===== src/rtl/sgndiv_pkg.sv =====
// sgndiv_pkg: shared definitions for the signed divider family.
//   sgndiv_state_e : control sequence IDLE -> ABS -> DIV -> FIX
//   sgndiv_err_e   : error classification latched before the iteration starts
//   err_flag()     : collapses an error code to the single o_err bit
package sgndiv_pkg;

  typedef enum logic [1:0] {
    ST_IDLE = 2'd0,
    ST_ABS  = 2'd1,
    ST_DIV  = 2'd2,
    ST_FIX  = 2'd3
  } sgndiv_state_e;

  typedef enum logic [1:0] {
    ERR_NONE = 2'd0,
    ERR_ZERO = 2'd1,
    ERR_OVF  = 2'd2
  } sgndiv_err_e;

  function automatic logic err_flag(input sgndiv_err_e e);
    return (e != ERR_NONE);
  endfunction

endpackage


===== src/rtl/sgndiv_if.sv =====
// sgndiv_if: request/result bundle of the signed divider.
//   i_wr/i_n/i_d/i_aux            : request (driven by master)
//   o_busy/o_valid/o_q/o_r/o_err/o_aux : status and result (driven by slave)
//   master : requester side, slave : divider side
interface sgndiv_if #(
  parameter int NN = 24,
  parameter int ND = 12
);
  logic                 i_wr;
  logic signed [NN-1:0] i_n;
  logic signed [ND-1:0] i_d;
  logic                 i_aux;
  logic                 o_busy;
  logic                 o_valid;
  logic signed [NN-1:0] o_q;
  logic signed [ND-1:0] o_r;
  logic                 o_err;
  logic                 o_aux;

  modport master (
    output i_wr, i_n, i_d, i_aux,
    input  o_busy, o_valid, o_q, o_r, o_err, o_aux
  );

  modport slave (
    input  i_wr, i_n, i_d, i_aux,
    output o_busy, o_valid, o_q, o_r, o_err, o_aux
  );
endinterface


===== src/rtl/sgndiv_udiv_core.sv =====
// sgndiv_udiv_core: unsigned restoring divider, one quotient bit per clock.
//   i_clk, i_reset : clock, synchronous active-high reset
//   i_start        : load magnitudes i_n/i_d and begin NN iterations
//   o_done         : high during the final iteration cycle
//   o_q            : unsigned quotient (valid the cycle after o_done)
//   o_r            : unsigned remainder, present only with SGNDIV_REM_EN
module sgndiv_udiv_core #(
  parameter int NN = 24,
  parameter int ND = 12
) (
  input  logic          i_clk,
  input  logic          i_reset,
  input  logic          i_start,
  input  logic [NN-1:0] i_n,
  input  logic [ND-1:0] i_d,
  output logic          o_done,
  output logic [NN-1:0] o_q
`ifdef SGNDIV_REM_EN
  ,
  output logic [ND-1:0] o_r
`endif
);

  localparam int CW = $clog2(NN);

  logic          run_q, run_d;
  logic [CW-1:0] cnt_q, cnt_d;
  logic [NN-1:0] nq_q, nq_d;
  logic [ND-1:0] rem_q, rem_d;
  logic [ND-1:0] dv_q, dv_d;
  logic [ND:0]   shifted;
  logic [ND:0]   diff;
  logic          qbit;

  // nq_q doubles as numerator shifter and quotient accumulator: each step
  // consumes its MSB and appends the new quotient bit at the LSB.
  // The partial remainder stays below |d| <= 2^(ND-1), so the shifted value
  // fits ND bits and bit ND of the difference is a valid borrow/sign.
  always_comb begin
    run_d   = run_q;
    cnt_d   = cnt_q;
    nq_d    = nq_q;
    rem_d   = rem_q;
    dv_d    = dv_q;
    shifted = {rem_q, nq_q[NN-1]};
    diff    = shifted - {1'b0, dv_q};
    qbit    = ~diff[ND];
    if (i_start) begin
      run_d = 1'b1;
      cnt_d = CW'(NN - 1);
      nq_d  = i_n;
      rem_d = '0;
      dv_d  = i_d;
    end else if (run_q) begin
      nq_d  = {nq_q[NN-2:0], qbit};
      rem_d = qbit ? diff[ND-1:0] : shifted[ND-1:0];
      cnt_d = cnt_q - CW'(1);
      if (cnt_q == '0) begin
        run_d = 1'b0;
      end
    end
  end

  always_ff @(posedge i_clk) begin
    if (i_reset) begin
      run_q <= 1'b0;
      cnt_q <= '0;
      nq_q  <= '0;
      rem_q <= '0;
      dv_q  <= '0;
    end else begin
      run_q <= run_d;
      cnt_q <= cnt_d;
      nq_q  <= nq_d;
      rem_q <= rem_d;
      dv_q  <= dv_d;
    end
  end

  assign o_done = run_q && (cnt_q == '0);
  assign o_q    = nq_q;
`ifdef SGNDIV_REM_EN
  assign o_r    = rem_q;
`endif

endmodule


===== src/rtl/sgndiv.sv =====
// sgndiv: sequential signed divider, latency NN+2 clocks, truncating quotient.
//   i_clk, i_reset : clock, synchronous active-high reset
//   bus (slave)    : i_wr/i_n/i_d/i_aux request, accepted while o_busy is low;
//                    o_valid one-cycle result pulse with o_q/o_r/o_err/o_aux,
//                    results hold until the next completion.
// Build option: SGNDIV_REM_EN builds the signed remainder path; without it
// o_r is tied to zero.
module sgndiv
  import sgndiv_pkg::*;
#(
  parameter int NN = 24,
  parameter int ND = 12
) (
  input logic     i_clk,
  input logic     i_reset,
  sgndiv_if.slave bus
);

  localparam logic [NN-1:0] Q_MAX = {1'b0, {(NN-1){1'b1}}};
  localparam logic [NN-1:0] Q_MIN = {1'b1, {(NN-1){1'b0}}};

  sgndiv_state_e state_q, state_d;
  logic [NN-1:0] n_q, n_d;
  logic [ND-1:0] d_q, d_d;
  logic          aux_q, aux_d;
  logic          q_sgn_q, q_sgn_d;
  logic          r_sgn_q, r_sgn_d;
  sgndiv_err_e   err_q, err_d;
  logic          valid_q, valid_d;
  logic [NN-1:0] q_q, q_d;
  logic          oerr_q, oerr_d;
  logic          oaux_q, oaux_d;
`ifdef SGNDIV_REM_EN
  logic [ND-1:0] r_q, r_d;
  logic [ND-1:0] ur;
`endif

  logic [NN-1:0] abs_n;
  logic [ND-1:0] abs_d;
  logic [NN-1:0] uq;
  logic          core_start;
  logic          core_done;

  sgndiv_udiv_core #(
    .NN(NN),
    .ND(ND)
  ) u_core (
    .i_clk   (i_clk),
    .i_reset (i_reset),
    .i_start (core_start),
    .i_n     (abs_n),
    .i_d     (abs_d),
    .o_done  (core_done),
    .o_q     (uq)
`ifdef SGNDIV_REM_EN
    ,
    .o_r     (ur)
`endif
  );

  always_comb begin
    state_d    = state_q;
    n_d        = n_q;
    d_d        = d_q;
    aux_d      = aux_q;
    q_sgn_d    = q_sgn_q;
    r_sgn_d    = r_sgn_q;
    err_d      = err_q;
    valid_d    = 1'b0;
    q_d        = q_q;
    oerr_d     = oerr_q;
    oaux_d     = oaux_q;
`ifdef SGNDIV_REM_EN
    r_d        = r_q;
`endif
    core_start = 1'b0;
    // Magnitudes as NN/ND-bit unsigned: the most negative value maps to 2^(W-1).
    abs_n      = n_q[NN-1] ? ('0 - n_q) : n_q;
    abs_d      = d_q[ND-1] ? ('0 - d_q) : d_q;

    unique case (state_q)
      ST_IDLE: begin
        if (bus.i_wr) begin
          n_d     = bus.i_n;
          d_d     = bus.i_d;
          aux_d   = bus.i_aux;
          state_d = ST_ABS;
        end
      end
      ST_ABS: begin
        // The core latches the magnitudes on this edge; the iteration still
        // runs on error so latency never depends on the operands.
        core_start = 1'b1;
        q_sgn_d    = n_q[NN-1] ^ d_q[ND-1];
        r_sgn_d    = n_q[NN-1];
        if (d_q == '0) begin
          err_d = ERR_ZERO;
        end else if ((n_q == Q_MIN) && (d_q == '1)) begin
          err_d = ERR_OVF;
        end else begin
          err_d = ERR_NONE;
        end
        state_d = ST_DIV;
      end
      ST_DIV: begin
        if (core_done) begin
          state_d = ST_FIX;
        end
      end
      ST_FIX: begin
        valid_d = 1'b1;
        oaux_d  = aux_q;
        oerr_d  = err_flag(err_q);
        unique case (err_q)
          ERR_ZERO: q_d = r_sgn_q ? Q_MIN : Q_MAX;
          ERR_OVF:  q_d = Q_MAX;
          default:  q_d = q_sgn_q ? ('0 - uq) : uq;
        endcase
`ifdef SGNDIV_REM_EN
        if (err_flag(err_q)) begin
          r_d = '0;
        end else begin
          r_d = r_sgn_q ? ('0 - ur) : ur;
        end
`endif
        state_d = ST_IDLE;
      end
      default: state_d = ST_IDLE;
    endcase
  end

  always_ff @(posedge i_clk) begin
    if (i_reset) begin
      state_q <= ST_IDLE;
      n_q     <= '0;
      d_q     <= '0;
      aux_q   <= 1'b0;
      q_sgn_q <= 1'b0;
      r_sgn_q <= 1'b0;
      err_q   <= ERR_NONE;
      valid_q <= 1'b0;
      q_q     <= '0;
      oerr_q  <= 1'b0;
      oaux_q  <= 1'b0;
`ifdef SGNDIV_REM_EN
      r_q     <= '0;
`endif
    end else begin
      state_q <= state_d;
      n_q     <= n_d;
      d_q     <= d_d;
      aux_q   <= aux_d;
      q_sgn_q <= q_sgn_d;
      r_sgn_q <= r_sgn_d;
      err_q   <= err_d;
      valid_q <= valid_d;
      q_q     <= q_d;
      oerr_q  <= oerr_d;
      oaux_q  <= oaux_d;
`ifdef SGNDIV_REM_EN
      r_q     <= r_d;
`endif
    end
  end

  // Busy drops on the edge that raises o_valid, so the o_valid cycle accepts.
  assign bus.o_busy  = (state_q != ST_IDLE);
  assign bus.o_valid = valid_q;
  assign bus.o_q     = q_q;
  assign bus.o_err   = oerr_q;
  assign bus.o_aux   = oaux_q;
`ifdef SGNDIV_REM_EN
  assign bus.o_r     = r_q;
`else
  assign bus.o_r     = '0;
`endif

endmodule


===== src/flat_wrapper.sv =====
// flat-port wrapper written by rule: the top's interface ports become plain ports
module sgndiv_flat import sgndiv_pkg::*;
#(
  parameter int NN = 24,
  parameter int ND = 12
)
  (i_clk, i_reset, bus_i_wr, bus_i_n, bus_i_d, bus_i_aux, bus_o_busy, bus_o_valid, bus_o_q, bus_o_r, bus_o_err, bus_o_aux);
  sgndiv_if #(.NN(NN), .ND(ND)) bus_i ();
  input logic i_clk;
  input logic i_reset;
  input wire logic [$bits(bus_i.i_wr)-1:0] bus_i_wr;
  input wire logic [$bits(bus_i.i_n)-1:0] bus_i_n;
  input wire logic [$bits(bus_i.i_d)-1:0] bus_i_d;
  input wire logic [$bits(bus_i.i_aux)-1:0] bus_i_aux;
  output wire logic [$bits(bus_i.o_busy)-1:0] bus_o_busy;
  output wire logic [$bits(bus_i.o_valid)-1:0] bus_o_valid;
  output wire logic [$bits(bus_i.o_q)-1:0] bus_o_q;
  output wire logic [$bits(bus_i.o_r)-1:0] bus_o_r;
  output wire logic [$bits(bus_i.o_err)-1:0] bus_o_err;
  output wire logic [$bits(bus_i.o_aux)-1:0] bus_o_aux;
  assign bus_i.i_wr = bus_i_wr;
  assign bus_i.i_n = bus_i_n;
  assign bus_i.i_d = bus_i_d;
  assign bus_i.i_aux = bus_i_aux;
  assign bus_o_busy = bus_i.o_busy;
  assign bus_o_valid = bus_i.o_valid;
  assign bus_o_q = bus_i.o_q;
  assign bus_o_r = bus_i.o_r;
  assign bus_o_err = bus_i.o_err;
  assign bus_o_aux = bus_i.o_aux;
  sgndiv #(.NN(NN), .ND(ND)) u_core (.i_clk(i_clk), .i_reset(i_reset), .bus(bus_i));
endmodule

===== config.mk =====
export PLATFORM = ihp-sg13g2
export DESIGN_NAME = sgndiv_flat
export DESIGN_NICKNAME = d
export VERILOG_FILES = /design/src/rtl/sgndiv_pkg.sv /design/src/rtl/sgndiv_if.sv /design/src/rtl/sgndiv_udiv_core.sv /design/src/rtl/sgndiv.sv /design/src/flat_wrapper.sv
export SDC_FILE = /design/constraint.sdc
export NUM_CORES = 1
export LEC_CHECK = 0
export BUFFER_PORTS_ARGS = -buffer_cell sg13g2_buf_2
export CORE_MARGIN = 18
export CORE_UTILIZATION = 59
export DETAILED_ROUTE_END_ITERATION = 6
export PLACE_DENSITY = 0.81
export SLEW_MARGIN = 15
export SYNTH_ARGS = -nofsm -noshare
export SYNTH_HDL_FRONTEND = slang
export SYNTH_SLANG_ARGS = --single-unit

===== constraint.sdc =====
create_clock -name i_clk -period 3.3 [get_ports i_clk]
set_clock_uncertainty 0.2 [all_clocks]
set_input_delay 0 -clock i_clk [delete_from_list [all_inputs] [get_ports i_clk]]
set_output_delay 0 -clock i_clk [all_outputs]
set_load 0.005 [all_outputs]

# Yosys cells after proc, flatten, opt, wreduce, memory -nomap -nowiden
# Index checks and enable logic that the tools add are counted.
[totals]
wordCells = 64
in_bits = 40
regBits = 124
[op_classes]
mux = 20
n_bitwise = 2
addsub = 5
n_reduce_logical = 11
n_eq_ne = 9
[op_table]
columns = ["cell", "n"]
rows = [
  ["two-way mux 24 bit", 5],
  ["one-hot mux 24 bit (2 select lines)", 1],
  ["subtractor 1 x 24 -> 24 bit, first input constant", 2],
  ["equality test 24 bit, second input constant", 1],
  ["two-way mux 12 bit", 2],
  ["subtractor 13 x 12 -> 13 bit", 1],
  ["equality test 12 bit, second input constant", 1],
  ["logical NOT 12 bit", 1],
  ["subtractor 1 x 12 -> 12 bit, first input constant", 1],
  ["two-way mux 5 bit", 2],
  ["two-way mux 2 bit", 4],
  ["one-hot mux 2 bit (4 select lines)", 1],
  ["equality test 2 bit, second input constant", 3],
  ["nonzero test 2 bit", 3],
  ["logical NOT 5 bit", 1],
  ["two-way mux 1 bit", 5],
  ["subtractor 5 x 1 -> 5 bit, second input constant", 1],
  ["equality test 2 x 1 -> 1 bit, second input constant", 2],
  ["AND reduction 2 bit", 2],
  ["logical AND 1 bit", 2],
  ["logical NOT 2 bit", 1],
  ["inequality test 2 x 1 -> 1 bit, second input constant", 1],
  ["inequality test 2 bit, second input constant", 1],
  ["OR reduction 2 bit", 1],
  ["other kinds (2)", 2],
]

# Logic depth before layout (Yosys ltp)
# Gate-level depths: netlist of the first run.
[logic_depth]
word_depth = 4
mapped_depth = 13

# Cells and area by module
# A second synthesis of the first run with hierarchy kept.
[unflattened]
cells_unflattened = 998
area_unflattened_um2 = 14377.3
[modules_own_cells]
columns = ["module", "area_each_um2", "instances", "seq_area_each_um2", "cells_per_inst"]
rows = [
  ["sgndiv", 7943.4, 1, 3429.2, 557],
  ["sgndiv_udiv_core", 6433.8, 1, 2645.4, 441],
]

# Worst setup path before layout of the first run
# OpenSTA, ideal clock, no wires.
[synth_path]
kind = "reg2reg"
from = "register u_core.n_q[0]"
to = "register u_core.err_q[1]"
t_required_ns = 2.983
arrival_ns = 1.780
stages_incl_launch_ff = 12
path_buffers = 1
setup_slack_ns = 1.204
cell_sequence = "dfrbpq_1 -> or4_2 -> nor4_2 -> nand4_1 -> or3_2 -> or3_1 -> buf_4 -> nor3_2 -> nor2b_2 -> nand4_1 -> nor4_2 -> a21o_1"
[synth_via]
elab_chain_len = 4
[synth_rtl]
columns = ["element", "line_no", "text"]
rows = [
  ["start, declared", "sgndiv.sv:23", "logic [NN-1:0] n_q, n_d;"],
  ["start signal, assigned", "sgndiv.sv:150", "n_q <= n_d;"],
  ["equality test 24 bit", "sgndiv.sv:98", "end else if ((n_q == Q_MIN) && (d_q == '1)) begin"],
  ["logical AND 1 bit", "sgndiv.sv:98", ""],
  ["two-way mux 2 bit", "sgndiv.sv:98", ""],
  ["two-way mux 2 bit", "sgndiv.sv:96", "if (d_q == '0) begin"],
  ["end signal, assigned", "sgndiv.sv:155", "err_q <= err_d;"],
  ["end, declared", "sgndiv.sv:28", "sgndiv_err_e err_q, err_d;"],
]
# No other way between the ends.
# A chain may end at the register's enable or synchronous reset.

# Worst setup path in the final report of the first run
# Ends and elaborated chain as after synthesis.

==> impl_metrics.tcl, run 1 <==
set metrics [dict create \
    start_kind "flip-flop" \
    relSlewSlack 0.852 \
    wirelength_um 34100 \
    synth-seq-area-share 0.440 \
    maxSlewViolCount 0 \
    rsz0062_at_grt "no" \
    seqPwrFrac 0.452 \
    worstReg2RegStart "u_core.n_q[0]" \
    fmax_mhz 392 \
    synth_cell_types 37 \
    synth_compound_area_frac 0.112 \
    power_density_mw_per_mm2 266 \
    drv_fanout 1 \
    hold_viol_final 0 \
    synthTopCellsByCount "133 x nand2_1, 124 x dfrbpq_1, 108 x nor2_1" \
    ys.flop_type "dfrbpq_1" \
    yosys.area_share.simple 0.276 \
    hp-class "input pin to flip-flop" \
    design_area_mm2 0.0184 \
    setup-tns-final_ns 0 \
    vdd_drop_max_v 0.0120 \
    core_mm2 0.0231 \
    syn_inst 943 \
    initial_utilization 0.598 \
    grt_usage 0.129 \
    clockRootBuffer "buf_8" \
    crit_type "flip-flop to flip-flop" \
    path_clk_slew_ns 0.03 \
    power_switching_w 0.00102 \
    multi_input_area_mm2 0.00680 \
    synth_seq_cells 124 \
    cts_tree "built" \
    holdCritStartpoint "bus_i_wr" \
    drive_above_1_share 0.0995 \
    synth_comb_area_leader "simple AND/OR/NAND/NOR gates" \
    leakage_nw 453 \
    gp_congestion 0.520 \
    muxShareOfSynthArea 0.0302 \
    min_period_ns 2.55 \
    nWellTaps 0 \
    clock-sinks 124 \
    ant_nets 0 \
    setup_violations 0 \
    detail_route.wl_per_cell_um 26.5 \
    dieArea_mm2 0.0357 \
    fp.dieW_um 189 \
    outcome "finished with violations" \
    critical_path.endpoint_type "flip-flop" \
    cts_buffers 49 \
    fill_cells 861 \
    post_cts_resized 0 \
    dpl_worst_slack_ns 1.01 \
    critPathArrivalTime_ns 2.60 \
    clockPowerShare 0.421 \
    worst_slack_ns 0.747 \
    via_count 7858 \
    drt_iter0_markers 802 \
    startpoint "u_core.n_q[0]" \
    pwr-share-comb 0.126 \
    yosysTopAreaCellShare 0.440 \
    cellInternalPower_w 0.00387 \
    cp_max_fo 5 \
    reg2reg_slack_ns 0.75 \
    synth_area_per_cell_um2 14.6 \
    vias_per_cell 6.11 \
    hpwl_um 18400 \
    maxCapViolations 0 \
    grt_max_degree 17 \
    ctsHoldBuffers 107 \
    rows 40 \
    antenna_cells 0 \
    antenna_found_initial 0 \
    syn_area_mm2 0.0138 \
    regArea_mm2 0.00607 \
    synth.most_common_cell "nand2_1" \
    nets 1324 \
    yosysTopAreaCell "dfrbpq_1" \
    cts_max_path_buffers 3 \
    grt_overflow 0 \
    grt_pass1_wl_um 53300 \
    drtPass1Iterations 5 \
    worst_pin_slew_ns 0.371 \
    die_h_um 189 \
    synthTopCellsByArea "dfrbpq_1 44%, nand2_1 7.0%, a21oi_1 6.1%" \
    failed_checks "max-fanout violations" \
    yosys_warnings 1 \
    p_total_w 0.00489 \
    cp_data_required_time_ns 3.35 \
    post_dp_cell_area_mm2 0.0151 \
    clk_latency_ns 0.37 \
    area_growth_pct 33.2 \
    postCtsSetupBuffers 0 \
    boundaryPins 80 \
    min_period_over_period 0.774 \
    grt_pass1_vias 7936 \
    drc 0 \
    p_sw_frac 0.209 \
    postLayoutCoreUtil 0.797 \
    synth_xor_area_frac 0.0736 \
    io_buffer_count 67 \
    htreeDepth 5 \
]
==> through the flow <==
stage / instances / hold WS [ns]
finish: 1286 / 0.0622
global route: 1286 / 0.0602
CTS: 1286 / 0.00323
detailed placement: 1126 / -0.0272
global placement: 1126 / -0.0277
floorplan: 1077 / -0.0942
==> logic make-up (layout without fill, tap and decap cells) <==
logic type,count (synthesis),in the layout
and+or+nand+nor,445,445
AOI/OAI and AO/OA,165,165
DFF,124,124
buffers and inverters,114,323
xor gates and xnor gates,70,70
muxes,23,23
other,2,136
==> registers in the layout, summed over array words and instances, names as in the netlist <==
name,count
u_core.bus.o_err,1
u_core.state_q,2
u_core.err_q,2
u_core.n_q,24
u_core.u_core.rem_q,12
u_core.q_sgn_q,1
u_core.bus.o_valid,1
u_core.bus.o_aux,1
u_core.r_sgn_q,1
u_core.bus.o_q,24
u_core.u_core.cnt_q,5
u_core.aux_q,1
u_core.u_core.run_q,1
u_core.d_q,12
u_core.u_core.dv_q,12
u_core.u_core.o_q,24
==> cell type report <==
type	instances	share of cell area
sequential	124	0.330
timing repair buffer	245	0.156
clock buffer	49	0.0818
tie	136	0.0537
multi-input combinational	703	0.370
clock inverter	4	0.00118
inverter	25	0.00740
==> power groups by stage <==
stage | clock network, W | registers, W | logic, W
CTS | 0.00203 | 0.00220 | 0.000568
finish | 0.00206 | 0.00221 | 0.000618
global placement | 0 | 0.00221 | 0.000474
detailed placement | 0 | 0.00222 | 0.000482
floorplan | 0 | 0.00219 | 0.000420
global route | 0.00215 | 0.00222 | 0.000670
==> worst max-delay path, stage by stage, from the launching register on <==
cell      delay [ns]
dfrbpq_1        0.22
or4_2           0.32
nor4_2          0.19
nand4_1         0.27
or3_2           0.25
or3_1           0.22
nor3_2          0.13
nor2b_2         0.15
nand4_1         0.20
nor4_2          0.18
a21o_1          0.10
==> cells in the final DEF (no fill, tap or decap), types with 19 or more instances in the layout <==
master | Yosys | layout
nand2_1 | 133 | 133
dfrbpq_1 | 124 | 124
tiehi | 1 | 124
nor2_1 | 108 | 108
dlygate4sd3_1 | 0 | 107
a21oi_1 | 93 | 93
buf_1 | 73 | 71
buf_2 | 3 | 67
nor3_1 | 65 | 65
xnor2_1 | 55 | 55
o21ai_1 | 54 | 54
buf_8 | 4 | 33
inv_1 | 25 | 29
nand2b_1 | 27 | 27
nor2b_1 | 25 | 25
mux2_1 | 23 | 23
nand3_1 | 19 | 19
==> path summary, 6_finish.rpt <==
path | endpoint | depth (start not counted)
worst min register to register | u_core.bus.o_q[0] | 2
worst min-delay path | u_core.state_q[0] | 4
worst max register to register | u_core.err_q[1] | 10
worst max-delay path | u_core.err_q[1] | 10
==> per-layer routing <==
| layer | track usage | wire, µm |
|---|---|---|
| Metal2 | 0.330 | 16700 |
| Metal3 | 0.181 | 13900 |
| Metal4 | 0.0250 | 3450 |
| Metal5 | 0 | 51 |
Note: power is estimated with default switching activity, not from simulation.
==> inputs of run 2 (changes only) <==
--- a/config.mk
+++ b/config.mk
@@ -5,11 +5,12 @@
 export SDC_FILE = /design/constraint.sdc
 export NUM_CORES = 1
 export LEC_CHECK = 0
+export ABC_AREA = 1
 export BUFFER_PORTS_ARGS = -buffer_cell sg13g2_buf_2
 export CORE_MARGIN = 18
 export CORE_UTILIZATION = 59
 export DETAILED_ROUTE_END_ITERATION = 6
-export PLACE_DENSITY = 0.81
+export PLACE_DENSITY = 0.82
 export SLEW_MARGIN = 15
 export SYNTH_ARGS = -nofsm -noshare
 export SYNTH_HDL_FRONTEND = slang
==> constraint.sdc (replaced) <==
create_clock -name i_clk -period 2.6 [get_ports i_clk]
set_clock_uncertainty 0.2 [all_clocks]
set_input_delay 0 -clock i_clk [delete_from_list [all_inputs] [get_ports i_clk]]
set_output_delay 0 -clock i_clk [all_outputs]
set_load 0.005 [all_outputs]
==> impl_metrics.tcl, run 2 <==
set metrics [dict create \
    drtPass1Iterations 5 \
    cp_data_required_time_ns 2.63 \
    nWellTaps 0 \
    synth-seq-area-share 0.483 \
    worstHoldPathCells 4 \
    cpLargestDelayFamily "simple AND/OR/NAND/NOR gates" \
    vias_per_cell 5.74 \
    vdd_drop_max_v 0.00393 \
    hold_viol_final 0 \
    io_buffer_count 67 \
    ys.flop_type "dfrbpq_1" \
    cp_slowest_stage_delay_ns 0.22 \
    yosysTopAreaCellShare 0.483 \
    crit_type "flip-flop to flip-flop" \
    relSlewSlack 0.875 \
    wl_metal3_um 12000 \
    antenna_cells 0 \
    fmax_mhz 436 \
    outcome "finished with violations" \
    grt_pass1_vias 6843 \
    area_growth_pct 34.0 \
    drt-metal2-wl_um 13700 \
    syn_area_mm2 0.0126 \
    grt_pass1_wl_um 43100 \
    path_clk_slew_ns 0.02 \
    grt_overflow 0 \
    synth_area_per_cell_um2 14.5 \
    failed_checks "max-fanout violations" \
    drt_iter0_markers 381 \
    leakage_nw 397 \
    cts_tree "built" \
    fill_cells 779 \
    ant_nets 0 \
    hold_ws_ns 0.0177 \
    clock-sinks 124 \
    synthTopCellsByArea "dfrbpq_1 48%, a21oi_1 8.9%, o21ai_1 8.7%" \
    cp_max_fo 4 \
    hp-class "input pin to flip-flop" \
    wl_metal4_um 1340 \
    slowest_stage "dfrbpq_1" \
    setup-tns-final_ns 0 \
    worst_pin_slew_ns 0.314 \
    final-instance-count-excl-fill 1198 \
    fp.dieW_um 182 \
    nets 1236 \
    dp_cells 1077 \
    gp_congestion 0.536 \
    postCtsSetupBuffers 0 \
    antenna_found_initial 0 \
    clk_latency_ns 0.37 \
    cts_max_path_buffers 3 \
    yosysTopAreaCell "dfrbpq_1" \
    critPathArrivalTime_ns 2.32 \
    p_total_w 0.00629 \
    maxCapViolations 0 \
    grt_usage 0.112 \
    wirelength_um 27100 \
    grt_max_degree 17 \
    detail_route.wl_per_cell_um 22.6 \
    drc 0 \
    worstPathBufferInverterCount 2 \
    critical_path.endpoint_type "flip-flop" \
    synth_cell_types 28 \
    rsz0062_at_grt "no" \
    crit_chain "inv_4 -> nand3_1 -> nand2b_2 -> nor2_2 -> nand2_2 -> nor2_2 -> nand3_1 -> nor2_2 -> nand2_2 -> nor2_2 -> nand3_1 -> nand3b_1 -> nor2_2 -> nand3_1 -> inv_1 -> nand3_1 -> nand2b_1 -> o21ai_1" \
    synth_seq_cells 124 \
    cts_buffers 49 \
    reg2reg_depth 18 \
    maxSlewViolCount 0 \
    min_period_ns 2.29 \
    core_mm2 0.0209 \
    syn_inst 868 \
    rows 38 \
    initial_utilization 0.602 \
    die_h_um 182 \
    cp_num_cells 18 \
    power_density_mw_per_mm2 373 \
    drive_above_1_share 0.117 \
    via_count 6874 \
    dieArea_mm2 0.0331 \
    min_period_over_period 0.881 \
    hpwl_um 17800 \
    final_cell_mix "124 x a21oi_1, 124 x dfrbpq_1, 124 x tiehi" \
    drv_fanout 1 \
    htreeDepth 5 \
    start_kind "flip-flop" \
    yosys_warnings 1 \
    clockRootBuffer "buf_8" \
    setup_violations 0 \
    boundaryPins 80 \
    synthTopCellsByCount "124 x a21oi_1, 124 x dfrbpq_1, 120 x o21ai_1" \
]
==> run 2: tightest hold or removal path: cells and delay by family <==
family          cells  cell delay (ns)
compound gates      2             0.11
buf+inv             2             0.41
==> run 2: area by class of cell <==
cell class / instances / area, µm² / area share
flip-flops and latches: 124 / 6070 / 0.361
multi-input cells: 600 / 5570 / 0.331
repair buffers: 203 / 2210 / 0.131
clock buffers: 49 / 1500 / 0.0893
tie cells: 136 / 987 / 0.0586
inverters: 82 / 475 / 0.0282
clock inverters: 4 / 21.8 / 0.00129
==> run 2: path summary, 6_finish.rpt <==
check	startpoint	end	slack (ns)
setup reg to reg	u_core.n_q[0]	u_core.err_q[1]	0.31
hold reg to reg	u_core.bus.o_aux	u_core.bus.o_aux	0.09
setup / recovery	u_core.n_q[0]	u_core.err_q[1]	0.31
hold / removal	bus_i_n[2]	u_core.n_q[2]	0.02
==> run 2: metrics by stage <==
stage / setup WS [ns] / util / instance area [µm²]
final: 0.309 / 0.806 / 16800
after global routing: 0.0324 / 0.806 / 16800
after CTS: 0.331 / 0.806 / 16800
after detailed placement: 0.356 / 0.680 / 14200
after global placement: 0.401 / 0.680 / 14200
after floorplan: 0.653 / - / 13500
==> run 2: what timing repair did <==
action | in CTS | in global routing
resized for setup | 0 | 0
endpoints found under the hold margin | 72 | 0
hold buffers | 68 | 0
==> run 2: cells by family (layout without fill, tap and decap cells) <==
| kind of cell | count (synthesis) | count (layout) | share of synthesized area |
|---|---|---|---|
| other cells | 2 | 136 | 0.00115 |
| xor+xnor | 33 | 33 | 0.0381 |
| flops | 124 | 124 | 0.483 |
| compound gates | 299 | 299 | 0.229 |
| buf+inv | 142 | 338 | 0.0727 |
| simple gates | 268 | 268 | 0.176 |
==> run 2: routing by layer <==
layer	global-route usage	part of all wire	vias to the layer above
Metal1	-	-	3536
Metal2	0.288	0.51	3084
Metal3	0.171	0.44	252
Metal4	0.00313	0.050	2
Metal5	0	0.000074	-
==> run 2: report_power, final <==
part	total, W	switching (W)	internal (W)
Sequential	0.00285	0.0000807	0.00277
Clock	0.00256	0.000732	0.00182
Combinational	0.000877	0.000528	0.000349
